[config.mk]
export PLATFORM = ihp-sg13g2
export DESIGN_NAME = rc4_ksa_top
export DESIGN_NICKNAME = d
export VERILOG_FILES = /design/src/rtl/rc4_ksa_top.sv
export SDC_FILE = /design/constraint.sdc
export NUM_CORES = 1
export LEC_CHECK = 0
export ABC_AREA = 1
export BUFFER_PORTS_ARGS = -buffer_cell sg13g2_buf_2
export CAP_MARGIN = 20
export CORE_MARGIN = 30
export CORE_UTILIZATION = 40
export DETAILED_ROUTE_END_ITERATION = 10
export PLACE_DENSITY = 0.6
export SYNTH_ARGS = -nofsm -noshare
export SYNTH_HDL_FRONTEND = slang
export SYNTH_SLANG_ARGS = --single-unit
[constraint.sdc]
create_clock -name CLOCK_50 -period 1.25 [get_ports CLOCK_50]
set_clock_uncertainty 0.05 [all_clocks]
set_input_delay 0.125 -clock CLOCK_50 [delete_from_list [all_inputs] [get_ports CLOCK_50]]
set_output_delay 0.125 -clock CLOCK_50 [all_outputs]
set_load 0.03 [all_outputs]
[src/rtl/rc4_ksa_top.sv]
// RC4 key-scheduling board top: fills S[i]=i, then permutes S with a key latched from SW.
// Optional build macro KSA_READBACK_EN adds rb_addr/rb_data to read S once scheduling is done.
module rc4_ksa_top #(
    parameter int KEY_BYTES = 3,
    parameter int MEM_DEPTH = 256
) (
    input  logic       CLOCK_50,
    input  logic       reset,
    input  logic [3:0] KEY,
    input  logic [9:0] SW,
    output logic [9:0] LEDR,
    output logic [6:0] HEX0,
    output logic [6:0] HEX1,
    output logic [6:0] HEX2,
    output logic [6:0] HEX3,
    output logic [6:0] HEX4,
    output logic [6:0] HEX5
`ifdef KSA_READBACK_EN
    ,
    input  logic [7:0] rb_addr,
    output logic [7:0] rb_data
`endif
);

    typedef enum logic [3:0] {
        ST_INIT   = 4'd0,
        ST_RD_I   = 4'd1,
        ST_WAIT_I = 4'd2,
        ST_CALC   = 4'd3,
        ST_RD_J   = 4'd4,
        ST_WAIT_J = 4'd5,
        ST_WR_I   = 4'd6,
        ST_WR_J   = 4'd7,
        ST_DONE   = 4'd8
    } state_t;

    localparam logic [1:0] KIDX_LAST = 2'(KEY_BYTES - 1);

    function automatic logic [6:0] seg7(input logic [3:0] d);
        logic [6:0] s;
        case (d)
            4'h0:    s = 7'h40;
            4'h1:    s = 7'h79;
            4'h2:    s = 7'h24;
            4'h3:    s = 7'h30;
            4'h4:    s = 7'h19;
            4'h5:    s = 7'h12;
            4'h6:    s = 7'h02;
            4'h7:    s = 7'h78;
            4'h8:    s = 7'h00;
            4'h9:    s = 7'h10;
            4'hA:    s = 7'h08;
            4'hB:    s = 7'h03;
            4'hC:    s = 7'h46;
            4'hD:    s = 7'h21;
            4'hE:    s = 7'h06;
            4'hF:    s = 7'h0E;
            default: s = 7'h7F;
        endcase
        return s;
    endfunction

    state_t      state_r, state_nxt_s;
    logic [7:0]  i_r, j_r, si_r;
    logic [1:0]  kidx_r;
    logic [23:0] key_r, key_nxt_s;
    logic        latched_r;
    logic [9:0]  led_r;
    logic [41:0] hex_r;
    logic [7:0]  kbyte_s;
    logic        mem_we_s;
    logic [7:0]  mem_addr_s, mem_wdata_s, rdata_r;
    logic [7:0]  mem_r [0:MEM_DEPTH-1];
    logic        unused_s;

    assign unused_s  = ^KEY;
    assign key_nxt_s = latched_r ? key_r : {14'b0, SW};
    assign LEDR = led_r;
    assign HEX0 = hex_r[6:0];
    assign HEX1 = hex_r[13:7];
    assign HEX2 = hex_r[20:14];
    assign HEX3 = hex_r[27:21];
    assign HEX4 = hex_r[34:28];
    assign HEX5 = hex_r[41:35];

    // Key byte selection: byte 0 is the most significant key byte.
    always_comb begin
        kbyte_s = key_r[7:0];
        case (kidx_r)
            2'd0:    kbyte_s = key_r[23:16];
            2'd1:    kbyte_s = key_r[15:8];
            default: kbyte_s = key_r[7:0];
        endcase
    end

    // FSM next state and memory port control.
    always_comb begin
        state_nxt_s = state_r;
        mem_we_s    = 1'b0;
        mem_addr_s  = i_r;
        mem_wdata_s = i_r;
        case (state_r)
            ST_INIT: begin
                mem_we_s = 1'b1;
                if (i_r == 8'hFF) state_nxt_s = ST_RD_I;
                else              state_nxt_s = ST_INIT;
            end
            ST_RD_I:   state_nxt_s = ST_WAIT_I;
            ST_WAIT_I: state_nxt_s = ST_CALC;
            ST_CALC:   state_nxt_s = ST_RD_J;
            ST_RD_J: begin
                mem_addr_s  = j_r;
                state_nxt_s = ST_WAIT_J;
            end
            ST_WAIT_J: begin
                mem_addr_s  = j_r;
                state_nxt_s = ST_WR_I;
            end
            ST_WR_I: begin
                // rdata_r still holds S[j] from the read issued in RD_J/WAIT_J
                mem_we_s    = 1'b1;
                mem_wdata_s = rdata_r;
                state_nxt_s = ST_WR_J;
            end
            ST_WR_J: begin
                mem_we_s    = 1'b1;
                mem_addr_s  = j_r;
                mem_wdata_s = si_r;
                if (i_r == 8'hFF) state_nxt_s = ST_DONE;
                else              state_nxt_s = ST_RD_I;
            end
            ST_DONE: begin
`ifdef KSA_READBACK_EN
                mem_addr_s = rb_addr;
`else
                mem_addr_s = i_r;
`endif
                state_nxt_s = ST_DONE;
            end
            default: state_nxt_s = ST_INIT;
        endcase
    end

    // State register, key latch and registered LED/7-seg outputs.
    always_ff @(posedge CLOCK_50) begin
        if (reset) begin
            state_r   <= ST_INIT;
            key_r     <= 24'h000000;
            latched_r <= 1'b0;
            led_r     <= 10'b0;
            hex_r     <= {6{7'h40}};
        end else begin
            state_r   <= state_nxt_s;
            key_r     <= key_nxt_s;
            latched_r <= 1'b1;
            led_r     <= {8'b0, state_nxt_s != ST_DONE, state_nxt_s == ST_DONE};
            for (int n = 0; n < 6; n++) begin
                hex_r[7*n +: 7] <= seg7(key_nxt_s[4*n +: 4]);
            end
        end
    end

    // KSA datapath: indices, key-byte index and saved S[i].
    always_ff @(posedge CLOCK_50) begin
        if (reset) begin
            i_r    <= 8'h00;
            j_r    <= 8'h00;
            si_r   <= 8'h00;
            kidx_r <= 2'd0;
        end else begin
            case (state_r)
                ST_INIT: begin
                    if (i_r == 8'hFF) begin
                        i_r    <= 8'h00;
                        j_r    <= 8'h00;
                        kidx_r <= 2'd0;
                    end else begin
                        i_r <= i_r + 8'd1;
                    end
                end
                ST_CALC: begin
                    si_r <= rdata_r;
                    j_r  <= j_r + rdata_r + kbyte_s;
                end
                ST_WR_J: begin
                    if (i_r != 8'hFF) begin
                        i_r    <= i_r + 8'd1;
                        kidx_r <= (kidx_r == KIDX_LAST) ? 2'd0 : kidx_r + 2'd1;
                    end else begin
                        i_r <= i_r;
                    end
                end
                default: i_r <= i_r;
            endcase
        end
    end

    // Single-port state memory, synchronous write, one-cycle registered read.
    always_ff @(posedge CLOCK_50) begin
        if (mem_we_s) begin
            mem_r[mem_addr_s] <= mem_wdata_s;
        end
        rdata_r <= mem_r[mem_addr_s];
    end

`ifdef KSA_READBACK_EN
    assign rb_data = (state_r == ST_DONE) ? rdata_r : 8'h00;
`endif

endmodule

# Word-level counts from Yosys, hierarchy flattened

Memory sizes are Yosys's and may differ from the RTL's. A register that Yosys moved wholly into a read port is not among the register bits.
Index checks and enable logic that the tools add are counted.

Flip-flop bits (word level): 47
Bits in read-only memories: 672
Memories kept: 6

Add/subtract/negate cells: 1
Eq/ne operators: 13
Multiplexer cells: 8
Reductions and logical operators: 3

Memories:

| memory           | depth | width | rd ports | clocked after Yosys merged registers in | write ports | line | RTL |
|---|---|---|---|---|---|---|---|
| (name not given) | 16    | 7     | 1        | 1                                       | 0           | 41   | `case (d)` |
| (name not given) | 16    | 7     | 1        | 1                                       | 0           | 41   |  |
| (name not given) | 16    | 7     | 1        | 1                                       | 0           | 41   |  |
| (name not given) | 16    | 7     | 1        | 1                                       | 0           | 41   |  |
| (name not given) | 16    | 7     | 1        | 1                                       | 0           | 41   |  |
| (name not given) | 16    | 7     | 1        | 1                                       | 0           | 41   |  |

Operators by type and width:

| operator                                      | number |
|---|---|
| case mux 4 bit (9 select lines)               | 1 |
| two-way mux 24 bit                            | 1 |
| == test 4 x 3 -> 1 bit, second input constant | 4 |
| two-way mux 8 bit                             | 2 |
| case mux 8 bit (2 select lines)               | 1 |
| adder 8 x 1 -> 8 bit, second input constant   | 1 |
| == test 4 x 2 -> 1 bit, second input constant | 2 |
| == test 4 bit, second input constant          | 2 |
| == test 8 bit, second input constant          | 1 |
| != test 8 bit, second input constant          | 1 |
| == test 4 x 1 -> 1 bit, second input constant | 1 |
| zero test 4 bit                               | 1 |
| two-way mux 4 bit                             | 1 |
| != test 4 bit, second input constant          | 1 |
| two-way mux 1 bit                             | 2 |
| != test 2 bit, second input constant          | 1 |
| AND reduction 2 bit                           | 1 |
| nonzero test 2 bit                            | 1 |

# Logic depth before layout (Yosys ltp)

Gate-level depths: netlist of the first run.

Word-level depth: 4
Mapped depth: 9
Gate-level depth less buffers: 9

# Least setup slack after synthesis of the first run

Ideal clock, no wire load.

Path kind: reg2reg
Start point: reg latched_r
End point: reg hex_r[7]
Arrival: 0.869 ns
Data required time: 1.071 ns
Path slack: 0.202 ns
Cell stages (with the launch flop): 10
Buffers on the path: 1
Clock period less this slack: 1.048 ns
Path through: dfrbpq_1 -> buf_8 -> nor2_1 -> a21oi_1 -> nand2_1 -> inv_1 -> nor2_1 -> nor2_1 -> nand2_1 -> o21ai_1

Word-level cells in the longest chain between the ends: 1

Ends and longest elaborated chain:

| element                | line | RTL |
|---|---|---|
| from (decl)            | 67   | `logic latched_r;` |
| from (signal assigned) | 149  | `latched_r <= 1'b0;` |
| from (signal assigned) | 155  | `latched_r <= 1'b1;` |
| two-way mux 24 bit     | 77   | `assign key_nxt_s = latched_r ? key_r : {14'b0, SW};` |
| to (decl)              | 69   | `logic [41:0] hex_r;` |

No other way between the ends.
A chain may end at the register's enable or synchronous reset.

# Worst setup path in the final report of the first run

Start point: reg latched_r
End point: reg hex_r[21]

Same word-level chain as after synthesis.

==> impl_results.md, run 1 <==
* Number of nets at the end of the flow at 681
* Combined flip-flop and latch cell area at 3920 um^2
* Detailed-placement wirelength estimate at 10200 um
* Standby leakage power at 582 nW
* Sink count of the clock tree at 80
* Pins over their fanout limit at 1
* Maximum count of clock buffers along a single path at 2
* Sum Neg Setup Slack at 0 ns
* Die area at between 30000 and 40000 um^2
* Wire length after detailed routing at 12900 um
* DR pass1 iterations at 4
* Part of the power in registers at 0.640
* Number of global-route vias before repair at approximately 3400
* Final Cell Area at 8930 um^2
* IR drop worst, VDD at 12.5 mV
* Post-synthesis instance total at 486
* Layout cell share with drive strength beyond 1 at 0.148
* Starting utilization of the core area at 0.408
* Maximum number of pins on one net before global-route repair at 17
* Endpoint type of the worst setup path: flop
* Worst setup path start: latched_r$_DFF_P_
* Via density per instance at slightly above 5
* Vias at 3426
* Average cell area after synthesis at ~15 um^2
* First-pass GRT wire length at about 20000 um
* Routed wirelength normalized by instance count at 19.4 um
* Port Buffers at 55
* Class of the tightest hold or removal check: input pin to flop
* Drt drc at 0
* Netlist area before placement at 7230 um^2
* Number of unique standard cell types used by synthesis at 28
* Number of maximum-capacitance violations at 0
* Power per Cell Area at between 600 and 700 nW/um^2
* Critical path launch point type: flop
* Clock power share at 0.291
* Data arrival, critical path at 1.30 ns
* Post-synthesis sequential area ratio at 0.542
* Net switching power at 0.000927 W
* Insertion delay to the later sink of the worst-skew pair at 0.33 ns
* Count of antenna-violating nets left after detailed routing at 0
* Fmax at 0.863 GHz
* Final global-route overflow total at 0
* Worst Max-Slew Pin Slew at 0.282 ns
* Register-to-Register Setup Slack at 0.09 ns
* Area after DPL at between 8000 and 9000 um^2
* Fin crit period at roughly 1.2 ns
* Layout filler cell count at 1065
* Number of cells on the worst reg-to-reg path at 6
* Die extent in x at 194 um
* Slew HR at 0.888
* Die Ht at 194 um
* Antenna diode count at 0
* Placeable Area at 17700 um^2
* Floorplan row count at 35
* Number of setup violations in the final report at 0
* Switching part of the total power at 0.167
* Flop and latch count out of synthesis at 80
* Tap cell count at 0
* Number of hold-slack violations in the final timing report at 0
* Warnings, synthesis at 1
* Highest net fanout along the worst path at 8
* Worst EP required at 1.39 ns
* Max Transition Viols Final at 0
* RePlAce Congestion at 0.506
* Failing checks: fanout limit
* Master cell of the clock root buffer: sg13g2_buf_4
* Critical Path Sink: hex_r[21]$_SDFF_PP0_
* Critical path start-end classification: flop to flop
* Int Power at 0.00462 W
* CTS buffer count at 17
* Critical register-to-register path startpoint: latched_r$_DFF_P_
* Antenna violations before repair at 0
* Outcome: finished, violations left
* Clock-pin slew on the worst setup and hold paths at 0.03 ns
* Area of combinational cells with multiple inputs at 2810 um^2
* I/O pin count at 68
* Final critical-path share of the clock period at 0.927
* TritonCTS clock tree: done
* Reg-to-reg endpoint: hex_r[21]$_SDFF_PP0_
* Global-route usage over all layers at 0.0459
* Share of total power in combinational logic at 0.069
* H-tree lvl count at 4
* Layout overhead on the synthesized area at 23.6%
* RSZ-0062 raised after global routing: no
* DRC marker count from the first detailed-route iteration at 128
-- cells in the mapped netlist --
| master | instances | area (um^2) |
|---|---|---|
| sg13g2_a21oi_1 | 44 | 399 |
| sg13g2_nor3_1 | 25 | 227 |
| sg13g2_nand2b_1 | 9 | 81.6 |
| sg13g2_nand3_1 | 28 | 254 |
| sg13g2_nand2_2 | 4 | 43.5 |
| sg13g2_buf_1 | 17 | 123 |
| sg13g2_buf_2 | 2 | 18.1 |
| sg13g2_buf_4 | 2 | 29.0 |
| sg13g2_buf_8 | 2 | 47.2 |
| sg13g2_nor2_2 | 1 | 10.9 |
| sg13g2_and2_1 | 1 | 9.07 |
| sg13g2_nand3b_1 | 1 | 12.7 |
| sg13g2_nand2_1 | 85 | 617 |
| sg13g2_nor2b_1 | 3 | 27.2 |
| sg13g2_inv_1 | 54 | 294 |
| sg13g2_nor2_1 | 77 | 559 |
| sg13g2_a221oi_1 | 6 | 87.1 |
| sg13g2_o21ai_1 | 24 | 218 |
| sg13g2_dfrbpq_1 | 80 | 3920 |
| sg13g2_nor2b_2 | 1 | 12.7 |
| sg13g2_xor2_1 | 2 | 29.0 |
| sg13g2_nand4_1 | 4 | 43.5 |
| sg13g2_tielo | 1 | 7.26 |
| sg13g2_inv_2 | 1 | 7.26 |
| sg13g2_or3_1 | 1 | 12.7 |
| sg13g2_a22oi_1 | 4 | 43.4 |
| sg13g2_tiehi | 1 | 7.26 |
| sg13g2_xnor2_1 | 6 | 87.1 |
-- what timing repair did --
item	4_1_cts	5_1_grt
endpoints found under the setup margin	0	32
setup buffers	0	2
gates resized for setup	0	11
endpoints found under the hold margin	4	0
hold buffers	1	0
-- worst min-delay path by stage --
| stage | endpoint | start | cells past startpoint |
|---|---|---|---|
| 6_report | key_r[5]$_SDFF_PP0_ | SW[5] | 5 |
| 4_1_cts | key_r[5]$_SDFF_PP0_ | SW[5] | 5 |
| 2_1_floorplan | state_r[2]$_SDFF_PP0_ | state_r[3]$_SDFF_PP0_ | 1 |
| 5_1_grt | hex_r[9]$_SDFF_PP0_ | SW[7] | 3 |
| 3_3_place_gp | state_r[2]$_SDFF_PP0_ | state_r[3]$_SDFF_PP0_ | 1 |
| 3_5_place_dp | state_r[2]$_SDFF_PP0_ | state_r[3]$_SDFF_PP0_ | 1 |
-- worst max-delay path, stage by stage (launching register included) --
cell and delay, ns:
sg13g2_dfrbpq_2 0.21, sg13g2_buf_8 0.09, sg13g2_buf_4 0.11, sg13g2_nand2_1 0.17
sg13g2_nor3_1 0.20, sg13g2_nor2_1 0.09, sg13g2_nor3_1 0.09
-- routing by layer --
| metal | share of wire | wire, um | global-route usage | vias to the layer above |
|---|---|---|---|---|
| Metal1 | - | - | - | 1897 |
| Metal2 | 0.54 | 6910 | 0.114 | 1450 |
| Metal3 | 0.44 | 5640 | 0.0741 | 79 |
| Metal4 | 0.027 | 348 | 0 | 0 |
| Metal5 | 0 | 0 | 0 | - |
-- stage by stage --
step,instances,total power (W),setup slack (ns),hold slack [ns],util
floorplan,572,0.00385,0.202,0.207,-
global placement,643,0.00396,0.0692,0.225,0.478
detailed placement,643,0.00396,0.0383,0.227,0.478
CTS,661,0.00561,0.0182,0.00866,0.501
global route,663,0.00575,0.00313,0.0114,0.504
finish,663,0.00555,0.0907,0.0210,0.504
-- layout by cell type (no fill, tap or decap), types with 2 or more instances in the layout --
master	count
sg13g2_a221oi_1	6
sg13g2_nand2b_1	7
sg13g2_buf_8	18
sg13g2_xor2_1	2
sg13g2_nand2_2	7
sg13g2_nor2_1	74
sg13g2_a21oi_1	43
sg13g2_nand4_1	4
sg13g2_tielo	8
sg13g2_a22oi_1	4
sg13g2_dfrbpq_1	79
sg13g2_nand2b_2	2
sg13g2_nor3_1	25
sg13g2_o21ai_1	24
sg13g2_xnor2_1	6
sg13g2_tiehi	80
sg13g2_nor2_2	4
sg13g2_nor2b_1	3
sg13g2_nand3_1	28
sg13g2_inv_1	54
sg13g2_buf_1	32
sg13g2_buf_4	3
sg13g2_buf_2	60
sg13g2_nand2_1	82
-- sequential cells by signal, indices dropped and copies added, names as in the netlist --
| name | count |
|---|---|
| LEDR | 1 |
| latched_r | 1 |
| key_r | 24 |
| state_r | 4 |
| hex_r | 42 |
| i_r | 8 |
-- power by group through the flow --
stage               clock network, W  registers, W  logic (W)
global route                 0.00177       0.00355   0.000430
floorplan                          0       0.00364   0.000210
finish                       0.00162       0.00355   0.000383
CTS                          0.00168       0.00355   0.000377
detailed placement                 0       0.00359   0.000374
global placement                   0       0.00359   0.000370
-- cells by family (layout without fill, tap and decap cells) --
| logic type | count (synthesis) | after routing | synth area share |
|---|---|---|---|
| compound gates | 78 | 78 | 0.103 |
| flops | 80 | 80 | 0.542 |
| xor+xnor | 8 | 8 | 0.0161 |
| buf+inv | 78 | 169 | 0.0718 |
| simple gates | 240 | 240 | 0.264 |
| other cells | 2 | 88 | 0.00201 |
-- layout make-up --
class                      instances  share of cell area
sequential                        80               0.439
tie                               88              0.0715
clock buffer                      17              0.0439
timing repair buffer              97              0.0973
inverter                          55              0.0337
multi-input combinational        326               0.315
No activity file was read; power rests on OpenSTA's default activity.
==> inputs of run 2 (changes only) <==
- CORE_UTILIZATION: 40 -> 55
- CTS_CLUSTER_DIAMETER: not set -> 40
- PLACE_DENSITY: 0.6 -> 0.79
==> run 2 against run 1 <==
The flow still finishes with violations (fanout limit). Register-to-register slack lost 0.03 ns. Combinational power shrank 2%. Cell count shrank 1.1%. Critical path type unchanged. Via count grew 1.8%. Sequential power is essentially flat. Hold slack lost 0.00093 ns. Clock-buffer cell count is the same. Critical endpoint is now hex_r[28]$_SDFF_PP0_. Clock power shrank 3%. Worst setup slack lost 0.034 ns. Maximum frequency shrank 2.8%. Die area shrank 19%.
==> impl_results.md, run 2 (same netlist as run 1, synthesis figures left out) <==
* Final critical-path share of the clock period at 0.954
* Worst setup slack after layout at 0.0571 ns
* RSZ-0062 raised after global routing: no
* Amount of wire on Metal4 after detailed routing at 594 um
* Via density per instance at 5.32
* Int Power at 0.00462 W
* Number of global-route vias before repair at 3351
* Slew HR at 0.860
* Fin crit period at between 1 and 1.5 ns
* Die extent in x at around 170 um
* Commonest non-fill, non-tap cell in the layout: sg13g2_nand2_1
* Maximum count of clock buffers along a single path at 2
* H-tree lvl count at 4
* Failing checks: fanout limit
* Largest register FFs at 42
* Master cell of the clock root buffer: sg13g2_buf_4
* Register with the highest flop count: hex_r
* Clock-pin slew on the worst setup and hold paths at about 0.030 ns
* Antenna violations before repair at 0
* Port Buffers at 55
* Floorplan row count at 30
* Count of antenna-violating nets left after detailed routing at 0
* Maximum number of pins on one net before global-route repair at 17
* Layout overhead on the synthesized area at 22.2%
* Die area at 30500 um^2
* Layout cell share with drive strength beyond 1 at 0.143
* Antenna diode count at 0
* DP Worst Slack at -0.0224 ns
* Critical register-to-register path startpoint: latched_r$_DFF_P_
* Clock power share at 0.286
* Final global-route overflow total at 0
* Reg-to-reg endpoint: hex_r[28]$_SDFF_PP0_
* Critical path launch point type: flop
* Max Transition Viols Final at 0
* Final Core Density at 0.682
* Routed wirelength normalized by instance count at around 20 um
* Setup Fix Bufs, Post-CTS at 0
* Register-to-Register Setup Slack at 0.06 ns
* Drt drc at 0
* Worst Max-Slew Pin Slew at between 0.3 and 0.4 ns
* TritonCTS clock tree: done
* Global-route usage over all layers at 0.0566
* Power per Cell Area at 623 nW/um^2
* RePlAce Congestion at 0.525
* Worst setup path start: latched_r$_DFF_P_
* Part of the power in registers at 0.646
* Number of nets at the end of the flow at 674
* IR drop worst, VDD at 8.84 mV
* Share of total power in combinational logic at 0.068
* Outcome: finished, violations left
* Insertion delay to the later sink of the worst-skew pair at around 0.33 ns
* Tap cell count at 0
* Detailed-placement wirelength estimate at 10300 um
* Data arrival, critical path at approximately 1.3 ns
* Worst EP required at 1.40 ns
* I/O pin count at 68
* Metal3 wire len at around 5000 um
* Critical path start-end classification: flop to flop
* Commonest cells after routing, fill and taps aside: sg13g2_nand2_1, sg13g2_tiehi, sg13g2_dfrbpq_1, sg13g2_nor2_1, sg13g2_buf_2
* Post-cts hold buffer count at 0
* Number of setup violations in the final report at 0
* Pins over their fanout limit at 1
* DRC marker count from the first detailed-route iteration at 157
* Metal2 wire length at roughly 7300 um
* Number of cells on the worst reg-to-reg path at 6
* Class of the tightest hold or removal check: input pin to flop
* Number of hold-slack violations in the final timing report at 0
* DR pass1 iterations at 4
* Registers with the highest flip-flop counts: hex_r (42), key_r (24), i_r (8)
* Placeable Area at roughly 13000 um^2
* CTS buffer count at 17
* Wire length after detailed routing at 12900 um
* Number of maximum-capacitance violations at 0
* Switching part of the total power at 0.161
* Net switching power at 0.000887 W
* First-pass GRT wire length at 20300 um
* Standby leakage power at 301 nW
* Highest net fanout along the worst path at 8
* Die Ht at between 150 and 200 um
* Critical Path Sink: hex_r[28]$_SDFF_PP0_
* Endpoint type of the worst setup path: flop
* Vias at 3488
* Fmax at 0.838 GHz
* Starting utilization of the core area at 0.558
* Sink count of the clock tree at 80
run 2: how the worst min path moves through the flow:
stage,start,endpoint,slack [ns],depth (start not counted)
after global placement,state_r[3]$_SDFF_PP0_,state_r[2]$_SDFF_PP0_,0.23,1
after CTS,reset,key_r[9]$_SDFF_PP0_,0.01,3
after floorplan,state_r[3]$_SDFF_PP0_,state_r[2]$_SDFF_PP0_,0.21,1
after global routing,reset,key_r[9]$_SDFF_PP0_,0.009,3
final,reset,key_r[9]$_SDFF_PP0_,0.02,3
after detailed placement,i_r[2]$_SDFFE_PP0P_,i_r[2]$_SDFFE_PP0P_,0.25,2
run 2: critical path, cell delays in order, from the launching register on:
cell	delay, ns
sg13g2_dfrbpq_2	0.22
sg13g2_buf_2	0.13
sg13g2_buf_1	0.11
sg13g2_nand2_1	0.19
sg13g2_nor3_1	0.20
sg13g2_nor2_1	0.07
sg13g2_a21oi_1	0.09
run 2: what timing repair did:
item                                    4_1_cts  5_1_grt
gates resized for setup                       1       11
endpoints found under the setup margin        1       23
pin swaps                                     0        2
run 2: routing by layer:
| layer | GRT usage | vias to the layer above | part of all wire |
|---|---|---|---|
| Metal3 | 0.0797 | 109 | 0.39 |
| Metal2 | 0.152 | 1498 | 0.57 |
| Metal1 | - | 1879 | - |
| Metal5 | 0 | - | 0.00078 |
| Metal4 | 0.00333 | 2 | 0.046 |
run 2: area by class of cell:
| class | instances | area [um^2] |
|---|---|---|
| Tie cell | 88 | 639 |
| Multi-Input combinational cell | 326 | 2810 |
| Sequential cell | 80 | 3920 |
| Clock buffer | 17 | 392 |
| Inverter | 55 | 303 |
| Timing Repair Buffer | 90 | 771 |
| Fill cell | 635 | 4120 |
run 2: stage by stage:
stage	instance area, um^2	hold slack [ns]	setup TNS [ns]	cells	power [W]
6_report	8830	0.0200	0	656	0.00550
5_1_grt	8830	0.00922	0	656	0.00567
4_1_cts	8790	0.0120	0	656	0.00554
3_5_place_dp	8390	0.251	-0.0224	639	0.00395
3_3_place_gp	8390	0.228	0	639	0.00394
2_1_floorplan	7850	0.207	0	572	0.00385
run 2: power groups by stage:
stage          Clock [W]  Sequential (W)  Combinational, W
6_report         0.00157         0.00355          0.000377
5_1_grt          0.00170         0.00356          0.000421
4_1_cts          0.00162         0.00355          0.000368
3_5_place_dp           0         0.00359          0.000365
3_3_place_gp           0         0.00359          0.000356
2_1_floorplan          0         0.00364          0.000210
==> inputs of run 3 (changes only) <==
- REMOVE_ABC_BUFFERS: not set -> 1
==> run 3 against run 2 <==
The run still ends with fanout limit unresolved. Final area grew 1.6%. Critical path depth grew 3. Maximum frequency grew 2.2%. Combinational power grew 4%. Routed wire length grew 3.4%. Critical endpoint is now hex_r[7]$_SDFF_PP0_. Largest power group unchanged.
==> impl_results.md, run 3 (same netlist as run 1, synthesis figures left out) <==
* Registers with the highest flip-flop counts: hex_r (42), key_r (24), i_r (8)
* Metal2 wire length at 7010 um
* Standby leakage power at around 300 nW
* Maximum count of clock buffers along a single path at 2
* Port Buffers at 55
* I/O pin count at 68
* Antenna diode count at 0
* Tap cell count at 0
* Maximum number of pins on one net before global-route repair at 17
* Sum Neg Setup Slack at 0 ns
* Final non-filler cell total at between 600 and 700
* Layout overhead on the synthesized area at 24.2%
* Family with the most delay on the worst path: simple AND/OR/NAND/NOR gates
* Worst Min Path Start: reset
* Class of the tightest hold or removal check: input pin to flop
* Largest register FFs at 42
* IR drop worst, VDD at roughly 6.0 mV
* RePlAce Congestion at 0.519
* Final Cell Area at 8980 um^2
* Layout cell share with drive strength beyond 1 at 0.142
* Wire length after detailed routing at ~13000 um
* Antenna violations before repair at 0
* Final global-route overflow total at 0
* Placeable Area at 13000 um^2
* Pins over their fanout limit at 1
* Detailed-placement wirelength estimate at 10700 um
* Cells along the critical path: buf_4 -> nor2_1 -> nor2b_2 -> nand2_1 -> inv_1 -> nor2_1 -> nor2_1 -> nand2_1 -> o21ai_1
* Die extent in x at 175 um
* Fin crit period at 1.17 ns
* Layout filler cell count at 645
* Delay of the slowest cell on the worst path at 0.23 ns
* Data arrival, critical path at ~1.3 ns
* Outcome: finished, violations left
* Register with the highest flop count: hex_r
* Number of maximum-capacitance violations at 0
* Worst EP required at between 1 and 1.5 ns
* Worst Hold Path EP: key_r[1]$_SDFF_PP0_
* Master cell of the clock root buffer: sg13g2_buf_4
* Fmax at 0.856 GHz
* First-pass GRT wire length at between 20000 and 25000 um
* Sink count of the clock tree at 80
* H-tree lvl count at 4
* Post-route total power at 0.00554 W
* Combined flip-flop and latch cell area at 3920 um^2
* Global-route usage over all layers at 0.0597
* Cell seen most often among critical-path stages: sg13g2_nor2_1
* Slew HR at 0.911
* Routed wirelength normalized by instance count at 19.9 um
* Highest net fanout along the worst path at 8
* Commonest cells after routing, fill and taps aside: sg13g2_nand2_1, sg13g2_tiehi, sg13g2_dfrbpq_1, sg13g2_nor2_1, sg13g2_buf_2
* Register-to-Register Setup Slack at around 0.082 ns
* Placed Cells at 648
* Max Transition Viols Final at 0
* Number of hold-slack violations in the final timing report at 0
* CP Buf/Inv Count at 2
* Tightest hold margin at 0.0338 ns
* Via density per instance at approximately 5.4
* Count of antenna-violating nets left after detailed routing at 0
* Cell depth of the worst setup path at 9
* Area of combinational cells with multiple inputs at 2810 um^2
* Die Ht at 175 um
* Number of cells on the worst reg-to-reg path at 9
* Crit path max-delay cell type: sg13g2_dfrbpq_2
* DR pass1 iterations at 4
* Floorplan row count at 30
* Critical register-to-register path startpoint: latched_r$_DFF_P_
* Reg-to-reg endpoint: hex_r[7]$_SDFF_PP0_
* Number of nets at the end of the flow at ~690
* Drt drc at 0
* Commonest non-fill, non-tap cell in the layout: sg13g2_nand2_1
* Starting utilization of the core area at 0.558
* Failing checks: fanout limit
* Critical path start-end classification: flop to flop
* Metal3 wire len at 5850 um
* Insertion delay to the later sink of the worst-skew pair at around 0.33 ns
* Number of setup violations in the final report at 0
* Endpoint type of the worst setup path: flop
* Number of global-route vias before repair at 3580
* Power per Cell Area at 618 nW/um^2
* CTS buffer count at 17
* TritonCTS clock tree: done
* Die area at 30500 um^2
* DRC marker count from the first detailed-route iteration at 214
* Final critical-path share of the clock period at 0.934
* Area after DPL at 8500 um^2
* Amount of wire on Metal4 after detailed routing at ~460 um
* Critical path launch point type: flop
* Number of cells on the worst hold path at 3
* Clock-pin slew on the worst setup and hold paths at 0.03 ns
* Vias at around 3600
* Worst Max-Slew Pin Slew at 0.223 ns
==> run 3: area by class of cell <==
class                           count  area share
Inverter                           55      0.0336
Clock buffer                       17      0.0437
Timing Repair Buffer              105       0.102
Tie cell                           88      0.0712
Multi-Input combinational cell    326       0.313
Sequential cell                    80       0.437
==> run 3: repair_timing <==
item                       4_1_cts  5_1_grt
resized for setup                0        9
pin swaps                        1        2
hold buffers                     0        0
setup endpoints to repair        1       28
setup buffers                    3        3
==> run 3: power breakdown <==
part           switching [W]  internal (W)
sequential         0.0000175       0.00354
combinational       0.000268      0.000125
clock               0.000632      0.000963
==> run 3: worst max-delay path by stage <==
stage | start | endpoint | slack (ns)
global placement | latched_r$_DFF_P_ | hex_r[3]$_SDFF_PP0_ | 0.05
detailed placement | latched_r$_DFF_P_ | hex_r[3]$_SDFF_PP0_ | 0.02
CTS | latched_r$_DFF_P_ | hex_r[3]$_SDFF_PP0_ | 0.002
finish | latched_r$_DFF_P_ | hex_r[7]$_SDFF_PP0_ | 0.08
floorplan | latched_r$_DFF_P_ | hex_r[7]$_SDFF_PP0_ | -0.07
global route | latched_r$_DFF_P_ | hex_r[2]$_SDFF_PP0_ | -0.003
==> run 3: tightest hold or removal path, stage by stage <==
cell           delay, ns
sg13g2_buf_2        0.10
sg13g2_buf_1        0.11
sg13g2_nor2_1       0.05
==> run 3: routing by layer <==
layer / part of all wire / global-route usage / vias to the layer above
Metal1: - / - / 1906
Metal5: 0.000075 / 0 / -
Metal4: 0.035 / 0.000579 / 2
Metal2: 0.53 / 0.150 / 1587
Metal3: 0.44 / 0.0947 / 104
==> run 3: stage by stage <==
step | worst slack, ns | util
2_1_floorplan | -0.0744 | -
3_3_place_gp | 0.0516 | 0.656
3_5_place_dp | 0.0172 | 0.656
4_1_cts | 0.00176 | 0.688
5_1_grt | -0.00269 | 0.693
6_report | 0.0824 | 0.693
